This run uses the ASAP7 PDK with modified .lib files. The gates' delay, capacitance and power values were changed, so the results differ from those of the original ASAP7. The other PDK files (.lef, .gds, wire RC) are unchanged.

## config.mk

```make
export PLATFORM = asap7
export DESIGN_NAME = multicycle_maindec_flat
export DESIGN_NICKNAME = d
export VERILOG_FILES = /design/src/rtl/multicycle_maindec_pkg.sv /design/src/rtl/multicycle_maindec_if.sv /design/src/rtl/multicycle_maindec_outdec.sv /design/src/rtl/multicycle_maindec.sv /design/src/flat_wrapper.sv
export SDC_FILE = /design/constraint.sdc
export NUM_CORES = 1
export LEC_CHECK = 0
export ABC_AREA = 0
export BUFFER_PORTS_ARGS = -buffer_cell BUFx2_ASAP7_75t_R
export CORE_MARGIN = 2
export CORE_UTILIZATION = 30
export CORNER = TC
export CTS_CLUSTER_SIZE = 8
export DETAILED_ROUTE_END_ITERATION = 12
export PLACE_DENSITY = 0.49
export SYNTH_ARGS = -nofsm -noshare
export SYNTH_HDL_FRONTEND = slang
export SYNTH_SLANG_ARGS = --single-unit
export TC_NLDM_LIB_FILES = /design/modified/asap7sc7p5t_AO_RVT_TT_nldm_211120.lib /design/modified/asap7sc7p5t_INVBUF_RVT_TT_nldm_220122.lib /design/modified/asap7sc7p5t_OA_RVT_TT_nldm_211120.lib /design/modified/asap7sc7p5t_SIMPLE_RVT_TT_nldm_211120.lib /design/modified/asap7sc7p5t_SEQ_RVT_TT_nldm_220123.lib
```

## constraint.sdc

```tcl
# times in ps, capacitances in fF
create_clock -name clk -period 273 [get_ports clk]
set_input_delay 68.25 -clock clk [delete_from_list [all_inputs] [get_ports clk]]
set_output_delay 68.25 -clock clk [all_outputs]
set_load 1 [all_outputs]
```

## src/rtl/multicycle_maindec_pkg.sv

```systemverilog
// Shared definitions for the multicycle main decoder.
// Holds the state encoding, opcode values, datapath select encodings and
// the packed control bundle carried from the output decoder to the top.
package mips_ctrl_pkg;

  localparam int unsigned OPC_W     = 6;
  localparam int unsigned ALUOP_BITS = 3;
  localparam int unsigned STATE_W   = 4;

  typedef enum logic [STATE_W-1:0] {
    FETCH   = 4'd0,
    DECODE  = 4'd1,
    MEMADR  = 4'd2,
    MEMRD   = 4'd3,
    MEMWB   = 4'd4,
    MEMWR   = 4'd5,
    RTYPEEX = 4'd6,
    ALUWB   = 4'd7,
    BRANCH  = 4'd8,
    IEXE    = 4'd9,
    IWB     = 4'd10,
    JUMP    = 4'd11,
    TRAP    = 4'd12
  } state_t;

  localparam logic [OPC_W-1:0] OP_RTYPE = 6'b000000;
  localparam logic [OPC_W-1:0] OP_LW    = 6'b100011;
  localparam logic [OPC_W-1:0] OP_SW    = 6'b101011;
  localparam logic [OPC_W-1:0] OP_BEQ   = 6'b000100;
  localparam logic [OPC_W-1:0] OP_BNE   = 6'b000101;
  localparam logic [OPC_W-1:0] OP_ADDI  = 6'b001000;
  localparam logic [OPC_W-1:0] OP_ANDI  = 6'b001100;
  localparam logic [OPC_W-1:0] OP_ORI   = 6'b001101;
  localparam logic [OPC_W-1:0] OP_SLTI  = 6'b001010;
  localparam logic [OPC_W-1:0] OP_J     = 6'b000010;

  localparam logic [ALUOP_BITS-1:0] ALUOP_ADD   = 3'b000;
  localparam logic [ALUOP_BITS-1:0] ALUOP_SUB   = 3'b001;
  localparam logic [ALUOP_BITS-1:0] ALUOP_FUNCT = 3'b010;
  localparam logic [ALUOP_BITS-1:0] ALUOP_AND   = 3'b011;
  localparam logic [ALUOP_BITS-1:0] ALUOP_OR    = 3'b100;
  localparam logic [ALUOP_BITS-1:0] ALUOP_SLT   = 3'b101;

  localparam logic [1:0] ALUSRCB_REGB  = 2'b00;
  localparam logic [1:0] ALUSRCB_FOUR  = 2'b01;
  localparam logic [1:0] ALUSRCB_IMM   = 2'b10;
  localparam logic [1:0] ALUSRCB_IMMSH = 2'b11;

  localparam logic [1:0] PCSRC_ALU    = 2'b00;
  localparam logic [1:0] PCSRC_ALUOUT = 2'b01;
  localparam logic [1:0] PCSRC_JUMP   = 2'b10;

  typedef struct packed {
    logic                  pcwrite;
    logic                  irwrite;
    logic                  regwrite;
    logic                  memwrite;
    logic                  iord;
    logic                  alusrca;
    logic                  regdst;
    logic                  memtoreg;
    logic                  branch;
    logic                  branchne;
    logic [1:0]            alusrcb;
    logic [1:0]            pcsrc;
    logic [ALUOP_BITS-1:0] aluop;
    logic                  sig;
    logic                  illegal;
  } ctrl_t;

  // Clear every write/branch/trap strobe, leaving mux selects untouched.
  function automatic ctrl_t gate_strobes(input ctrl_t c);
    ctrl_t g;
    g          = c;
    g.pcwrite  = 1'b0;
    g.irwrite  = 1'b0;
    g.regwrite = 1'b0;
    g.memwrite = 1'b0;
    g.branch   = 1'b0;
    g.branchne = 1'b0;
    g.illegal  = 1'b0;
    return g;
  endfunction

endpackage

```

## src/rtl/multicycle_maindec_if.sv

```systemverilog
// Control bus between the instruction register / memory and the datapath.
// master: decoder side (consumes op, mem_ready; drives all controls).
// slave : datapath side (the mirror image).
interface multicycle_maindec_if #(
  parameter int unsigned OP_W    = 6,
  parameter int unsigned ALUOP_W = 3
);
  logic [OP_W-1:0]    op;
  logic               mem_ready;
  logic               pcwrite;
  logic               irwrite;
  logic               regwrite;
  logic               memwrite;
  logic               iord;
  logic               alusrca;
  logic               regdst;
  logic               memtoreg;
  logic               branch;
  logic               branchne;
  logic [1:0]         alusrcb;
  logic [1:0]         pcsrc;
  logic [ALUOP_W-1:0] aluop;
  logic               sig;
  logic               illegal;
  logic [3:0]         state_o;

  modport master (
    input  op, mem_ready,
    output pcwrite, irwrite, regwrite, memwrite, iord, alusrca, regdst,
           memtoreg, branch, branchne, alusrcb, pcsrc, aluop, sig, illegal,
           state_o
  );

  modport slave (
    output op, mem_ready,
    input  pcwrite, irwrite, regwrite, memwrite, iord, alusrca, regdst,
           memtoreg, branch, branchne, alusrcb, pcsrc, aluop, sig, illegal,
           state_o
  );
endinterface

```

## src/rtl/multicycle_maindec_outdec.sv

```systemverilog
// mc_outdec: combinational map from (state, latched opcode, memory ready)
// to the control bundle.
// Ports: state  - current FSM state
//        op_q   - opcode latched during DECODE
//        ready  - effective memory-ready (already forced high if unused)
//        ctrl_c - control bundle, unlisted fields 0
module mc_outdec
  import mips_ctrl_pkg::*;
#(
  parameter int unsigned OP_W = 6
) (
  input  state_t          state,
  input  logic [OP_W-1:0] op_q,
  input  logic            ready,
  output ctrl_t           ctrl_c
);

  always_comb begin
    ctrl_c = '0;
    case (state)
      FETCH: begin
        ctrl_c.alusrcb = ALUSRCB_FOUR;
        ctrl_c.aluop   = ALUOP_ADD;
        ctrl_c.pcsrc   = PCSRC_ALU;
        ctrl_c.irwrite = ready;
        ctrl_c.pcwrite = ready;
      end
      DECODE: begin
        ctrl_c.alusrcb = ALUSRCB_IMMSH;
        ctrl_c.aluop   = ALUOP_ADD;
        ctrl_c.sig     = 1'b1;
      end
      MEMADR: begin
        ctrl_c.alusrca = 1'b1;
        ctrl_c.alusrcb = ALUSRCB_IMM;
        ctrl_c.aluop   = ALUOP_ADD;
        ctrl_c.sig     = 1'b1;
      end
      MEMRD: ctrl_c.iord = 1'b1;
      MEMWB: begin
        ctrl_c.memtoreg = 1'b1;
        ctrl_c.regwrite = 1'b1;
      end
      // memwrite stays asserted for every cycle the access is stalled
      MEMWR: begin
        ctrl_c.iord     = 1'b1;
        ctrl_c.memwrite = 1'b1;
      end
      RTYPEEX: begin
        ctrl_c.alusrca = 1'b1;
        ctrl_c.alusrcb = ALUSRCB_REGB;
        ctrl_c.aluop   = ALUOP_FUNCT;
      end
      ALUWB: begin
        ctrl_c.regdst   = 1'b1;
        ctrl_c.regwrite = 1'b1;
      end
      BRANCH: begin
        ctrl_c.alusrca  = 1'b1;
        ctrl_c.alusrcb  = ALUSRCB_REGB;
        ctrl_c.aluop    = ALUOP_SUB;
        ctrl_c.pcsrc    = PCSRC_ALUOUT;
        ctrl_c.branch   = (op_q == OP_W'(OP_BEQ));
        ctrl_c.branchne = (op_q == OP_W'(OP_BNE));
      end
      IEXE: begin
        ctrl_c.alusrca = 1'b1;
        ctrl_c.alusrcb = ALUSRCB_IMM;
        if (op_q == OP_W'(OP_ANDI)) begin
          ctrl_c.aluop = ALUOP_AND;
          ctrl_c.sig   = 1'b0;
        end else if (op_q == OP_W'(OP_ORI)) begin
          ctrl_c.aluop = ALUOP_OR;
          ctrl_c.sig   = 1'b0;
        end else if (op_q == OP_W'(OP_SLTI)) begin
          ctrl_c.aluop = ALUOP_SLT;
          ctrl_c.sig   = 1'b1;
        end else begin
          ctrl_c.aluop = ALUOP_ADD;
          ctrl_c.sig   = 1'b1;
        end
      end
      IWB: ctrl_c.regwrite = 1'b1;
      JUMP: begin
        ctrl_c.pcsrc   = PCSRC_JUMP;
        ctrl_c.pcwrite = 1'b1;
      end
      TRAP: ctrl_c.illegal = 1'b1;
      default: ctrl_c = '0;
    endcase
  end

endmodule

```

## src/rtl/multicycle_maindec.sv

```systemverilog
// Multicycle main decoder: Moore FSM sequencing fetch/decode/execute/
// memory/writeback for the supported instruction set.
// Ports: clk, reset (synchronous, active-high)
//        bus - multicycle_maindec_if.master: op and mem_ready in, all
//              datapath strobes/selects, aluop, illegal and state_o out.
module multicycle_maindec
  import mips_ctrl_pkg::*;
#(
  parameter int unsigned OP_W          = 6,
  parameter int unsigned ALUOP_W       = 3,
  parameter bit          MEM_HANDSHAKE = 1'b1
) (
  input logic                  clk,
  input logic                  reset,
  multicycle_maindec_if.master bus
);

  state_t          state_q;
  state_t          state_d;
  state_t          out_state;
  logic [OP_W-1:0] op_q;
  logic            ready;
  ctrl_t           ctrl_c;
  ctrl_t           ctrl_g;

  assign ready = MEM_HANDSHAKE ? bus.mem_ready : 1'b1;

  // State register and opcode latch (op captured on the DECODE cycle only).
  always_ff @(posedge clk) begin
    if (reset) begin
      state_q <= FETCH;
      op_q    <= '0;
    end else begin
      state_q <= state_d;
      if (state_q == DECODE) op_q <= bus.op;
    end
  end

  // Next-state logic; DECODE looks at the live opcode, later states at op_q.
  always_comb begin
    state_d = FETCH;
    case (state_q)
      FETCH: state_d = ready ? DECODE : FETCH;
      DECODE: begin
        if (bus.op == OP_W'(OP_LW) || bus.op == OP_W'(OP_SW))
          state_d = MEMADR;
        else if (bus.op == OP_W'(OP_RTYPE))
          state_d = RTYPEEX;
        else if (bus.op == OP_W'(OP_BEQ) || bus.op == OP_W'(OP_BNE))
          state_d = BRANCH;
        else if (bus.op == OP_W'(OP_ADDI) || bus.op == OP_W'(OP_ANDI) ||
                 bus.op == OP_W'(OP_ORI)  || bus.op == OP_W'(OP_SLTI))
          state_d = IEXE;
        else if (bus.op == OP_W'(OP_J))
          state_d = JUMP;
        else
          state_d = TRAP;
      end
      MEMADR:  state_d = (op_q == OP_W'(OP_SW)) ? MEMWR : MEMRD;
      MEMRD:   state_d = ready ? MEMWB : MEMRD;
      MEMWB:   state_d = FETCH;
      MEMWR:   state_d = ready ? FETCH : MEMWR;
      RTYPEEX: state_d = ALUWB;
      ALUWB:   state_d = FETCH;
      BRANCH:  state_d = FETCH;
      IEXE:    state_d = IWB;
      IWB:     state_d = FETCH;
      JUMP:    state_d = FETCH;
      TRAP:    state_d = FETCH;
      default: state_d = FETCH;
    endcase
  end

  // During reset present FETCH selects with every strobe suppressed.
  assign out_state = reset ? FETCH : state_q;

  mc_outdec #(
    .OP_W (OP_W)
  ) u_outdec (
    .state  (out_state),
    .op_q   (op_q),
    .ready  (ready),
    .ctrl_c (ctrl_c)
  );

  assign ctrl_g = reset ? gate_strobes(ctrl_c) : ctrl_c;

  assign bus.pcwrite  = ctrl_g.pcwrite;
  assign bus.irwrite  = ctrl_g.irwrite;
  assign bus.regwrite = ctrl_g.regwrite;
  assign bus.memwrite = ctrl_g.memwrite;
  assign bus.iord     = ctrl_g.iord;
  assign bus.alusrca  = ctrl_g.alusrca;
  assign bus.regdst   = ctrl_g.regdst;
  assign bus.memtoreg = ctrl_g.memtoreg;
  assign bus.branch   = ctrl_g.branch;
  assign bus.branchne = ctrl_g.branchne;
  assign bus.alusrcb  = ctrl_g.alusrcb;
  assign bus.pcsrc    = ctrl_g.pcsrc;
  assign bus.aluop    = ALUOP_W'(ctrl_g.aluop);
  assign bus.sig      = ctrl_g.sig;
  assign bus.illegal  = ctrl_g.illegal;
  assign bus.state_o  = 4'(state_q);

endmodule

```

## src/flat_wrapper.sv

```systemverilog
// flat-port wrapper written by rule: the top's interface ports become plain ports
module multicycle_maindec_flat import mips_ctrl_pkg::*;
#(
  parameter int unsigned OP_W          = 6,
  parameter int unsigned ALUOP_W       = 3,
  parameter bit          MEM_HANDSHAKE = 1'b1
)
  (clk, reset, bus_op, bus_mem_ready, bus_pcwrite, bus_irwrite, bus_regwrite, bus_memwrite, bus_iord, bus_alusrca, bus_regdst, bus_memtoreg, bus_branch, bus_branchne, bus_alusrcb, bus_pcsrc, bus_aluop, bus_sig, bus_illegal, bus_state_o);
  multicycle_maindec_if #(.OP_W(OP_W), .ALUOP_W(ALUOP_W)) bus_i ();
  input logic clk;
  input logic reset;
  input wire logic [$bits(bus_i.op)-1:0] bus_op;
  input wire logic [$bits(bus_i.mem_ready)-1:0] bus_mem_ready;
  output wire logic [$bits(bus_i.pcwrite)-1:0] bus_pcwrite;
  output wire logic [$bits(bus_i.irwrite)-1:0] bus_irwrite;
  output wire logic [$bits(bus_i.regwrite)-1:0] bus_regwrite;
  output wire logic [$bits(bus_i.memwrite)-1:0] bus_memwrite;
  output wire logic [$bits(bus_i.iord)-1:0] bus_iord;
  output wire logic [$bits(bus_i.alusrca)-1:0] bus_alusrca;
  output wire logic [$bits(bus_i.regdst)-1:0] bus_regdst;
  output wire logic [$bits(bus_i.memtoreg)-1:0] bus_memtoreg;
  output wire logic [$bits(bus_i.branch)-1:0] bus_branch;
  output wire logic [$bits(bus_i.branchne)-1:0] bus_branchne;
  output wire logic [$bits(bus_i.alusrcb)-1:0] bus_alusrcb;
  output wire logic [$bits(bus_i.pcsrc)-1:0] bus_pcsrc;
  output wire logic [$bits(bus_i.aluop)-1:0] bus_aluop;
  output wire logic [$bits(bus_i.sig)-1:0] bus_sig;
  output wire logic [$bits(bus_i.illegal)-1:0] bus_illegal;
  output wire logic [$bits(bus_i.state_o)-1:0] bus_state_o;
  assign bus_i.op = bus_op;
  assign bus_i.mem_ready = bus_mem_ready;
  assign bus_pcwrite = bus_i.pcwrite;
  assign bus_irwrite = bus_i.irwrite;
  assign bus_regwrite = bus_i.regwrite;
  assign bus_memwrite = bus_i.memwrite;
  assign bus_iord = bus_i.iord;
  assign bus_alusrca = bus_i.alusrca;
  assign bus_regdst = bus_i.regdst;
  assign bus_memtoreg = bus_i.memtoreg;
  assign bus_branch = bus_i.branch;
  assign bus_branchne = bus_i.branchne;
  assign bus_alusrcb = bus_i.alusrcb;
  assign bus_pcsrc = bus_i.pcsrc;
  assign bus_aluop = bus_i.aluop;
  assign bus_sig = bus_i.sig;
  assign bus_illegal = bus_i.illegal;
  assign bus_state_o = bus_i.state_o;
  multicycle_maindec #(.OP_W(OP_W), .ALUOP_W(ALUOP_W), .MEM_HANDSHAKE(MEM_HANDSHAKE)) u_core (.clk(clk), .reset(reset), .bus(bus_i));
endmodule
```

## asap7_excerpts/config.mk

```make
# From asap7/config.mk (excerpt)
# The design's config.mk overrides what is set with ?=.
export DONT_USE_CELLS          = *x1p*_ASAP7* *xp*_ASAP7*
export DONT_USE_CELLS          += SDF* ICG*
export IO_PLACER_H             ?= M4
export IO_PLACER_V             ?= M5
export MIN_ROUTING_LAYER       ?= M2
export MIN_CLK_ROUTING_LAYER   ?= M4
export MAX_ROUTING_LAYER       ?= M7
```

## asap7_excerpts/tech.lef

```lef
# From asap7/lef/asap7_tech_1x_201209.lef (excerpt)
LAYER M2
  TYPE ROUTING ;
  DIRECTION HORIZONTAL ;
  WIDTH 0.018 ;
  PITCH 0.045 0.036 ;
END M2
LAYER M3
  TYPE ROUTING ;
  DIRECTION VERTICAL ;
  PITCH 0.036 ;
  WIDTH 0.018 ;
END M3
LAYER M4
  TYPE ROUTING ;
  DIRECTION HORIZONTAL ;
  PITCH 0.048 ;
  WIDTH 0.024 ;
END M4
LAYER M5
  TYPE ROUTING ;
  DIRECTION VERTICAL ;
  PITCH 0.048 ;
  WIDTH 0.024 ;
END M5
LAYER M6
  TYPE ROUTING ;
  DIRECTION HORIZONTAL ;
  PITCH 0.064 ;
  WIDTH 0.032 ;
END M6
LAYER M7
  TYPE ROUTING ;
  DIRECTION VERTICAL ;
  PITCH 0.064 ;
  WIDTH 0.032 ;
  TYPE ROUTING ;
  DIRECTION VERTICAL ;
END M7
# From asap7/lef/asap7sc7p5t_28_R_1x_220121a.lef (excerpt)
SITE asap7sc7p5t
  CLASS CORE ;
  SIZE 0.054 BY 0.270 ;
END asap7sc7p5t
```

## asap7_excerpts/setRC.tcl

```tcl
# From asap7/setRC.tcl (excerpt)
# kohm/um and fF/um, for estimates until the routed wires are extracted.
set_layer_rc -layer M2 -resistance 4.62311E-02 -capacitance 1.84542E-01
set_layer_rc -layer M3 -resistance 3.63251E-02 -capacitance 1.53955E-01
set_layer_rc -layer M4 -resistance 2.03083E-02 -capacitance 1.89434E-01
set_layer_rc -layer M5 -resistance 1.93005E-02 -capacitance 1.71593E-01
set_layer_rc -layer M6 -resistance 1.18619E-02 -capacitance 1.76146E-01
set_layer_rc -layer M7 -resistance 1.25311E-02 -capacitance 1.47030E-01
set_wire_rc -signal -resistance 3.23151E-02 -capacitance 1.73323E-01
set_wire_rc -clock -resistance 5.13971E-02 -capacitance 1.44549E-01
```

## asap7_excerpts/modified/cells.lib

```liberty
/* modified .lib (not the original values) */
/* Excerpt of the modified library that the flow read. Cells: for some kinds of gate, the type with
   the most instances after synthesis. It also covers part of the worst setup path after layout.
   Delay tables are given for some arcs of that path, cut to the rows and columns near its slews and
   loads. Further tables are examples, with their first few index points only. All files have the
   units and conditions of the first. Everything else is left out. */
/* /design/modified/asap7sc7p5t_AO_RVT_TT_nldm_211120.lib (modified) */
library (asap7sc7p5t_AO_RVT_TT_nldm_211120) {
  delay_model : table_lookup;
  capacitive_load_unit (1,ff);
  leakage_power_unit : "1pW";
  time_unit : "1ps";
  voltage_unit : "1V";
  input_threshold_pct_fall : 50;
  input_threshold_pct_rise : 50;
  nom_voltage : 0.7;
  output_threshold_pct_fall : 50;
  output_threshold_pct_rise : 50;
  slew_lower_threshold_pct_fall : 10;
  slew_lower_threshold_pct_rise : 10;
  slew_upper_threshold_pct_fall : 90;
  slew_upper_threshold_pct_rise : 90;
  lu_table_template (delay_template_7x7_x1) {
    variable_1 : input_net_transition;
    variable_2 : total_output_net_capacitance;
  }
  cell (AO21x1_ASAP7_75t_R) {
    area : 0.08748;
    leakage_power () {
      value : 67.9465;
    }
    pin (Y) {
      direction : output;
      function : "(A1 * A2) + (B)";
    }
    pin (A1) {
      direction : input;
      capacitance : 0.428139;
    }
    pin (A2) {
      direction : input;
      capacitance : 0.438915;
    }
    pin (B) {
      direction : input;
      capacitance : 0.439467;
    }
  }
  cell (AO21x2_ASAP7_75t_R) {
    area : 0.10206;
    pin (Y) {
      direction : output;
      function : "(A1 * A2) + (B)";
      timing () {
        related_pin : "A1";
        timing_sense : positive_unate;
        timing_type : combinational;
        cell_rise (delay_template_7x7_x1) {
          index_1 ("5, 10");
          index_2 ("1.44, 2.88, 5.76");
          values ( \
            "19.6757, 23.2257, 29.3892", \
            "20.7872, 24.331, 30.4952" \
          );
        }
      }
    }
    pin (A1) {
      direction : input;
      capacitance : 0.428381;
    }
    pin (A2) {
      direction : input;
      capacitance : 0.440286;
    }
    pin (B) {
      direction : input;
      capacitance : 0.440783;
    }
  }
}
/* /design/modified/asap7sc7p5t_INVBUF_RVT_TT_nldm_220122.lib (modified) */
library (asap7sc7p5t_INVBUF_RVT_TT_nldm_211120) {
  lu_table_template (delay_template_7x7_x1) {
    variable_1 : input_net_transition;
    variable_2 : total_output_net_capacitance;
  }
  cell (BUFx2_ASAP7_75t_R) {
    area : 0.0729;
    pin (Y) {
      direction : output;
      function : "A";
      timing () {
        related_pin : "A";
        timing_sense : positive_unate;
        timing_type : combinational;
        cell_rise (delay_template_7x7_x1) {
          index_1 ("5, 10");
          index_2 ("1.44, 2.88");
          values ( \
            "15.2538, 18.2403", \
            "16.855, 19.7787" \
          );
        }
      }
    }
    pin (A) {
      direction : input;
      capacitance : 0.550307;
    }
  }
  cell (BUFx3_ASAP7_75t_R) {
    area : 0.08748;
    leakage_power () {
      value : 161.662;
    }
    pin (Y) {
      direction : output;
      function : "A";
    }
    pin (A) {
      direction : input;
      capacitance : 0.648478;
    }
  }
  cell (INVx1_ASAP7_75t_R) {
    area : 0.04374;
    leakage_power () {
      value : 27.6258;
    }
    pin (Y) {
      direction : output;
      function : "!A";
    }
    pin (A) {
      direction : input;
      capacitance : 0.669522;
    }
  }
  cell (INVx8_ASAP7_75t_R) {
    area : 0.1458;
    pin (Y) {
      direction : output;
      function : "!A";
      timing () {
        related_pin : "A";
        timing_sense : negative_unate;
        timing_type : combinational;
        cell_rise (delay_template_7x7_x1) {
          index_1 ("20, 40");
          index_2 ("5.76, 11.52, 23.04");
          values ( \
            "11.8425, 15.8487, 22.1856", \
            "15.8731, 21.257, 29.4582" \
          );
        }
      }
    }
    pin (A) {
      direction : input;
      capacitance : 4.97942;
    }
  }
}
/* /design/modified/asap7sc7p5t_OA_RVT_TT_nldm_211120.lib (modified) */
library (asap7sc7p5t_OA_RVT_TT_nldm_211120) {
  lu_table_template (delay_template_7x7_x1) {
    variable_1 : input_net_transition;
    variable_2 : total_output_net_capacitance;
  }
  power_lut_template (power_template_7x7_x1) {
    variable_1 : input_transition_time;
    variable_2 : total_output_net_capacitance;
  }
  cell (OA211x2_ASAP7_75t_R) {
    area : 0.11664;
    leakage_power () {
      value : 129.926;
    }
    pin (Y) {
      direction : output;
      function : "(A1 * B * C) + (A2 * B * C)";
      timing () {
        related_pin : "A1";
        timing_sense : positive_unate;
        timing_type : combinational;
        cell_rise (delay_template_7x7_x1) {
          index_1 ("5, 10");
          index_2 ("1.44, 2.88, 5.76");
          values ( \
            "17.1925, 19.9286, 24.4968", \
            "18.1133, 20.8528, 25.4156" \
          );
        }
      }
      internal_power () {
        related_pin : "C";
        when : "(!A1 * A2 * B)";
        rise_power (power_template_7x7_x1) {
          index_1 ("5, 10, 20");
          index_2 ("1.44, 2.88, 5.76");
          values ( \
            "0.204345, 0.211057, 0.219633", \
            "0.202205, 0.209068, 0.218233", \
            "0.20068, 0.207017, 0.215631" \
          );
        }
      }
    }
    pin (A1) {
      direction : input;
      capacitance : 0.53202;
    }
    pin (A2) {
      direction : input;
      capacitance : 0.56343;
    }
    pin (B) {
      direction : input;
      capacitance : 0.429255;
    }
    pin (C) {
      direction : input;
      capacitance : 0.440855;
    }
  }
}
/* /design/modified/asap7sc7p5t_SIMPLE_RVT_TT_nldm_211120.lib (modified) */
library (asap7sc7p5t_SIMPLE_RVT_TT_nldm_211120) {
  lu_table_template (delay_template_7x7_x1) {
    variable_1 : input_net_transition;
    variable_2 : total_output_net_capacitance;
  }
  power_lut_template (power_template_7x7_x1) {
    variable_1 : input_transition_time;
    variable_2 : total_output_net_capacitance;
  }
  cell (AND2x2_ASAP7_75t_R) {
    area : 0.08748;
    leakage_power () {
      value : 107.846;
    }
    pin (Y) {
      direction : output;
      function : "(A * B)";
      internal_power () {
        related_pin : "B";
        rise_power (power_template_7x7_x1) {
          index_1 ("5, 10");
          index_2 ("1.44, 2.88");
          values ( \
            "0.211867, 0.221459", \
            "0.207775, 0.217262" \
          );
        }
      }
    }
    pin (A) {
      direction : input;
      capacitance : 0.454326;
    }
    pin (B) {
      direction : input;
      capacitance : 0.494743;
    }
  }
  cell (AND2x4_ASAP7_75t_R) {
    area : 0.1458;
    pin (Y) {
      direction : output;
      function : "(A * B)";
      timing () {
        related_pin : "A";
        timing_sense : positive_unate;
        timing_type : combinational;
        cell_rise (delay_template_7x7_x1) {
          index_1 ("10, 20");
          index_2 ("5.76, 11.52");
          values ( \
            "17.427, 22.0086", \
            "19.0717, 23.6591" \
          );
        }
      }
    }
    pin (A) {
      direction : input;
      capacitance : 0.961451;
    }
    pin (B) {
      direction : input;
      capacitance : 0.927232;
    }
  }
  cell (AND4x1_ASAP7_75t_R) {
    area : 0.10206;
    pin (Y) {
      direction : output;
      function : "(A * B * C * D)";
      timing () {
        related_pin : "C";
        timing_sense : positive_unate;
        timing_type : combinational;
        cell_rise (delay_template_7x7_x1) {
          index_1 ("10, 20, 40");
          index_2 ("0.72, 1.44, 2.88");
          values ( \
            "22.0088, 25.0376, 30.134", \
            "23.3402, 26.3672, 31.4585", \
            "25.7799, 28.8354, 33.9527" \
          );
        }
      }
    }
    pin (A) {
      direction : input;
      capacitance : 0.558943;
    }
    pin (B) {
      direction : input;
      capacitance : 0.51937;
    }
    pin (C) {
      direction : input;
      capacitance : 0.516346;
    }
    pin (D) {
      direction : input;
      capacitance : 0.533712;
    }
  }
  cell (NAND2x1_ASAP7_75t_R) {
    area : 0.08748;
    leakage_power () {
      value : 60.2154;
    }
    pin (Y) {
      direction : output;
      function : "(!A) + (!B)";
      timing () {
        related_pin : "A";
        timing_sense : negative_unate;
        timing_type : combinational;
        cell_rise (delay_template_7x7_x1) {
          index_1 ("5, 10");
          index_2 ("0.72, 1.44, 2.88");
          values ( \
            "6.95266, 8.93867, 12.8123", \
            "8.10197, 10.1532, 14.0139" \
          );
        }
      }
    }
    pin (A) {
      direction : input;
      capacitance : 0.831754;
    }
    pin (B) {
      direction : input;
      capacitance : 0.831878;
    }
  }
  cell (NOR2x1_ASAP7_75t_R) {
    area : 0.08748;
    leakage_power () {
      value : 68.9328;
    }
    pin (Y) {
      direction : output;
      function : "(!A * !B)";
      timing () {
        related_pin : "A";
        timing_sense : negative_unate;
        timing_type : combinational;
        cell_rise (delay_template_7x7_x1) {
          index_1 ("5, 10, 20");
          index_2 ("0.72, 1.44, 2.88");
          values ( \
            "10.4457, 13.6034, 19.8241", \
            "12.138, 15.3206, 21.5736", \
            "14.8248, 18.3663, 24.6529" \
          );
        }
      }
    }
    pin (A) {
      direction : input;
      capacitance : 0.86117;
    }
    pin (B) {
      direction : input;
      capacitance : 0.874775;
    }
  }
  cell (OR2x2_ASAP7_75t_R) {
    area : 0.08748;
    leakage_power () {
      value : 93.1153;
    }
    pin (Y) {
      direction : output;
      function : "(A) + (B)";
      timing () {
        related_pin : "A";
        timing_sense : positive_unate;
        timing_type : combinational;
        cell_rise (delay_template_7x7_x1) {
          index_1 ("5, 10");
          index_2 ("1.44, 2.88");
          values ( \
            "13.4569, 15.9106", \
            "14.74, 17.2053" \
          );
        }
      }
    }
    pin (A) {
      direction : input;
      capacitance : 0.46618;
    }
    pin (B) {
      direction : input;
      capacitance : 0.479103;
    }
  }
}
/* /design/modified/asap7sc7p5t_SEQ_RVT_TT_nldm_220123.lib (modified) */
library (asap7sc7p5t_SEQ_RVT_TT_nldm_220123) {
  lu_table_template (delay_template_7x7) {
    variable_1 : input_net_transition;
    variable_2 : total_output_net_capacitance;
  }
  power_lut_template (passive_power_template_7x1) {
    variable_1 : input_transition_time;
  }
  cell (DFFHQNx1_ASAP7_75t_R) {
    area : 0.2916;
    leakage_power () {
      value : 153.924;
    }
    pin (QN) {
      direction : output;
      function : "IQN";
    }
    pin (CLK) {
      direction : input;
      capacitance : 0.427262;
      internal_power () {
        when : "(!D * !QN)";
        fall_power (passive_power_template_7x1) {
          index_1 ("5, 10, 20");
          values ( \
            "0.424639, 0.4221, 0.417734" \
          );
        }
      }
    }
    pin (D) {
      direction : input;
      capacitance : 0.50294;
    }
    ff (IQN,IQNN) {
      clocked_on : "CLK";
      next_state : "!D";
    }
  }
  cell (DFFHQNx2_ASAP7_75t_R) {
    area : 0.30618;
    pin (QN) {
      direction : output;
      function : "IQN";
      timing () {
        related_pin : "CLK";
        timing_sense : non_unate;
        timing_type : rising_edge;
        cell_fall (delay_template_7x7) {
          index_1 ("10, 20");
          index_2 ("2.88, 5.76, 11.52");
          values ( \
            "42.729, 48.9311, 57.9921", \
            "44.9142, 51.1137, 60.1752" \
          );
        }
      }
    }
    pin (CLK) {
      direction : input;
      capacitance : 0.427373;
    }
    pin (D) {
      direction : input;
      capacitance : 0.503126;
    }
    ff (IQN,IQNN) {
      clocked_on : "CLK";
      next_state : "!D";
    }
  }
}
```

# results with the modified .lib
Yosys cells after proc, flatten, opt, wreduce, memory -nomap -nowiden
Index checks and enable logic that the tools add are counted.
Widths: inputs -> output; s select.

word-level totals
  input port bits = 9
  logic and storage cells = 77
  output and inout bits = 23
  flip-flop bits (word level) = 10

operators by class
  muxes and demuxes = 29
  reduce and logical (&&, ||, !) cells = 13
  equal/unequal tests = 33

operators with widths
  operator            number
  $eq 6x4->1 const B  7
  $mux 4              8
  $pmux 4 s7          1
  $eq 4x3->1 const B  6
  $eq 4x4->1 const B  6
  $eq 6x3->1 const B  4
  $mux 19             1
  $eq 6x6->1 const B  3
  $eq 4x2->1 const B  4
  $mux 3              4
  $mux 1              9
  $pmux 3 s3          1
  $eq 4x1->1 const B  2
  $logic_not 4->1     2
  $eq 6x2->1 const B  1
  $logic_not 6->1     1
  $pmux 2 s3          1
  $reduce_or 2->1     3
  $logic_or 1x1->1    5
  $pmux 1 s2          2
  $pmux 2 s2          1
  $reduce_or 4->1     1
  $reduce_or 3->1     1
  $mux 2              1

Depth between registers and ports, before layout
  depth in word-level cells = 9
  gate-level depth with buffers = 6
  gate-level depth less buffers = 5

Modules after synthesis
Synthesis repeated with hierarchy kept, for this count alone.

second synthesis, totals
  cell total of the unflattened synthesis = 135
  area total of the unflattened synthesis = 14.420 um^2

by module, submodules not included
  module              sequential area each (um^2)  cells each  area each (um^2)  times used
  multicycle_maindec  2.916                        88          9.944             1
  mc_outdec           0.000                        47          4.476             1

Worst setup path before layout
No wires, ideal clock.

  kind = input to output
  start = input port reset
  end = output port bus_aluop[0]
  buffers on the path = 0
  arrival = 166.0 ps
  required time = 204.8 ps
  slack = 38.8 ps
  stages on the path = 5
  path through = INVx1 > AND3x1 > AND4x1 > AND2x2 > AO21x2

on the way
  word-level cells in the longest chain between the ends = 4
  elaborated cells between the ends (all ways) = 6
  those cells by class = eq/ne (3); mux (3)

RTL lines
  element                                          RTL line                         text
  start, declared                                  flat_wrapper.sv:11               input logic reset;
  $mux 4 *                                         multicycle_maindec.sv:75         assign out_state = reset ? FETCH : state_q;
  $eq 4x4->1 / $eq 4x3->1 (equally long branches)  multicycle_maindec_outdec.sv:20  case (state)
  $pmux 3 s3 *                                     multicycle_maindec_outdec.sv:20
  $mux 19 *                                        multicycle_maindec.sv:86         assign ctrl_g = reset ? gate_strobes(ctrl_c) : ctrl_c;
  end, declared                                    flat_wrapper.sv:26               output wire logic [$bits(bus_i.aluop)-1:0] bus_aluop;

Every way passes the cells marked *; elsewhere a longest branch is shown, timed or not.

Worst setup path after layout
  start = register u_core.state_q[0] (netlist: u_core.bus.state_o[0])
  end = output port bus_aluop[1]

on the way
  word-level cells in the longest chain between the ends = 4
  elaborated cells between the ends (all ways) = 6
  those cells by class = eq/ne (3); mux (3)

RTL lines
  element                                          RTL line                         text
  start, declared                                  multicycle_maindec.sv:18         state_t state_q;
  start signal, assigned                           multicycle_maindec.sv:34         state_q <= state_d;
  $mux 4 *                                         multicycle_maindec.sv:75
  $eq 4x4->1 / $eq 4x3->1 (equally long branches)  multicycle_maindec_outdec.sv:20
  $pmux 3 s3 *                                     multicycle_maindec_outdec.sv:20
  $mux 19 *                                        multicycle_maindec.sv:86

Marked as above.

The excerpt's cells in the synthesized netlist
cells by type
  cell              number  area of all instances (um^2)
  AND2x2            17      1.487
  AO21x1            11      0.962
  DFFHQNx1          10      2.916
  OA211x2           9       1.050
  INVx1             9       0.394
  NAND2x1           8       0.700
  OR2x2             7       0.612
  AND4x1            5       0.510
  NOR2x1            4       0.350
  AO21x2            2       0.204
  BUFx3             2       0.175
  AND2x4            1       0.146
  INVx8             1       0.146
  BUFx2             1       0.073
  other types (16)  39      4.243
  all cells         126     13.968

Worst setup path after layout, arc by arc
Loads are pin plus wire capacitance. Wire resistance can move a delay away from a plain table lookup.

launch
  kind = register to output
  launch clock arrival = 34.4 ps

arc by arc
  cell      timing arc  transitions   wire delay to the input (ps)  input slew (ps)  output load (fF)  arc delay (ps)
  DFFHQNx2  CLK to QN   rise to fall  0.0                           17.0             9.41              55.3
  INVx8     A to Y      fall to rise  1.9                           38.3             3.89              13.7
  AND2x4    A to Y      rise to rise  0.2                           14.8             6.62              18.7
  AND4x1    C to Y      rise to rise  0.5                           15.3             1.13              24.4
  AND2x2    B to Y      rise to rise  0.1                           13.3             0.95              15.2
  AO21x2    A1 to Y     rise to rise  0.1                           7.2              0.57              18.0
  BUFx2     A to Y      rise to rise  0.0                           7.9              1.28              15.8

end of the path
  arrival = 198.5 ps
  required time = 204.8 ps
  slack = 6.2 ps

# results with the modified .lib
==> metrics.yaml <==
final_layout:
  utilization: 0.414
  nNetsFinal: 174
  area_growth_pct: 29.6
  diodes: 0
  postLayoutCellArea_um2: 18.1
  drive_gt1_frac: 0.567
timing:
  slew_viol_final: 0
  period_minus_slack_ps: 267
  tightest_slew_ps: 40.5
  layout_worst_path_cycle_share: 0.977
  setup_viol: 0
  rsz0062_at_grt: "no"
  hold_viol: 0
  finalSetupTns_ps: 0
  fin_skew_ps: 1.81
  clock.fmax_mhz: 3750
  slew_headroom: 0.873
route:
  routed_wl_um: 363
  firstDrtPassIters: 2
  drc: 0
  vias: 1252
  postRouteAntennaNets: 0
  drtIter0Drc: 16
  avgViaCountPerCell: 5.91
  routedWlPerCell_um: 1.71
grt:
  gr-usage-m4: 0.00885
  grtUsagem2: 0.0823
  grt_pass1_wl_um: 567
  busiest_layer: "M2"
  grt-ovfl-total: 0
  grtUsagem3: 0.0735
  grt_max_degree: 12
  grt_use_total: 0.0376
  grt_pass1_vias: 1155
pwr:
  clockPowerShare: 0.181
  irDropWorstVdd_mv: 1.66
  combPwrFrac: 0.528
  leakage_nw: 12.9
  pwr_density_cell_nw_per_um2: 10700
  seq_power_share: 0.291
  power.switching_uw: 72.2
  power.total_uw: 194
  internal-power_uw: 122
  swShare: 0.371
clocking:
  cts_sinks: 10
  clk_path_buf_depth: 2
  clk_latency_ps: 35
  cts_max_level: 1
  hold_buffers: 0
  numCtsBuffers: 3
  tritoncts: "built"
  root_buffer: "BUFx2"
  clk_pin_slew_ps: 17
flow_run:
  drv_cap: 0
worst_setup_path:
  cp_slowest_cell: "DFFHQNx2"
  critPathLaunchType: "flop"
  critPathMaxStageDelay_ps: 55
  cp.required_ps: 205
  crit_fanout: 10
  arrival_ps: 199
  path_cells: "INVx8 > AND2x4 > AND4x1 > AND2x2 > AO21x2 > BUFx2"
  crit_type: "reg2out"
  endpoint_kind: "primary output"
place:
  dpl_cell_area_um2: 17.2
  gp_congestion: 0.543
  io_buffers: 31
  dp_hpwl_um: 306
yosys:
  synth_most_common_cell: "AND2x2"
  synth_ff_type: "DFFHQNx1"
  synthCells: 126
  synth_common_cells: "17 x AND2x2, 11 x AND3x1, 11 x AO21x1"
  synth_top_area_frac: 0.209
  syn-num-nets: 135
  ys_top_cells_by_area: "DFFHQNx1 21%, AND2x2 11%, OA211x2 7.5%"
  async_flop_share: 0
  ys_types: 30
  ys.warnings.count: 1
  ys_seq_elements: 10
  postSynthAreaPerCell_um2: 0.111
  synth_top_area_cell: "DFFHQNx1"
  ys_seq_area_frac: 0.209
  syn_area_um2: 14.0
worst_hold_path:
  min_path_type: "reg2reg"
status:
  status: "completed"
floorplanning:
  start_util: 0.319
  dieArea_um2: 117
  core_um2: 43.7
  rows: 24
  dieWidth_um: 10.8
  die_h_um: 10.8
  ioPinCount: 32
[metal layers]
metal  wire, um  vias to the layer above  share of wire
M7            0                        -              0
M6            0                        0              0
M5           14                        0          0.039
M4           26                       16          0.072
M3          164                       71           0.45
M2          158                      639           0.44
M1            -                      526              -
[what timing repair did]
| item | 4_1_cts | 5_1_grt |
|---|---|---|
| setup endpoints to repair | 3 | 3 |
| pin swaps | 0 | 0 |
| gates cloned | 0 | 0 |
| resized for setup | 3 | 1 |
| setup buffers | 0 | 5 |
[logic make-up (layout without fill, tap and decap cells)]
group,count (synthesis),after routing,share of synthesized area
DFF,10,10,0.209
and+or+nand+nor,67,67,0.458
buffers and inverters,18,56,0.0992
AOI/OAI and AO/OA,31,31,0.234
[through the flow]
stage	setup WS, ps	std cells	hold slack, ps
final	6.24	212	56.6
after global routing	0.762	212	60.1
after CTS	1.52	207	56.9
after detailed placement	9.70	203	56.7
after global placement	11.2	203	57.0
after floorplan	38.8	126	54.0
[area by class of cell]
cell class                 count  area, um^2
clock buffer                   4       0.394
inverter                      13       0.729
fill                         244        25.6
multi-input combinational     98        9.67
sequential                    10        2.97
tap                           48        1.40
timing repair buffer          39        2.95
[flip-flops by register name (all words and copies together) (netlist names)]
name,cells
u_core.bus.state_o,4
u_core.op_q,6
[cell usage in the layout (no fill, tap or decap), types with 6 or more instances in the layout]
cell type,instances
DFFHQNx1,6
AND2x2,17
INVx1,9
BUFx2,35
OA211x2,9
AO21x1,11
NAND2x1,8
AND3x1,11
BUFx3,7
OR2x2,7
[power by group through the flow]
stage	Combinational, mW	Sequential, mW	Clock [mW]
2_1_floorplan	0.0889	0.0518	0
3_3_place_gp	0.0972	0.0588	0
3_5_place_dp	0.0970	0.0587	0
4_1_cts	0.0971	0.0579	0.0357
5_1_grt	0.108	0.0576	0.0364
6_report	0.103	0.0566	0.0352
[worst max-delay path, delay by kind of cell (launching register included)]
| kind | cells | cell delay, ps |
|---|---|---|
| AO/OA/AOI/OAI | 1 | 18 |
| buffers and inverters | 2 | 30 |
| flip-flops | 1 | 55 |
| AND/OR/NAND/NOR | 3 | 58 |
[path summary, 6_finish.rpt]
kind / end / cells past startpoint / startpoint / slack (ps)
max reg2reg: u_core.bus.state_o[1]$_SDFF_PP0_ / 5 / u_core.bus.state_o[3]$_SDFF_PP0_ / 110
max: bus_aluop[1] / 6 / u_core.bus.state_o[0]$_SDFF_PP0_ / 6
min reg2reg: u_core.op_q[5]$_SDFFE_PP0P_ / 2 / u_core.op_q[5]$_SDFFE_PP0P_ / 57
min: u_core.op_q[5]$_SDFFE_PP0P_ / 2 / u_core.op_q[5]$_SDFFE_PP0P_ / 57
Note: power is estimated with default switching activity, not from simulation.
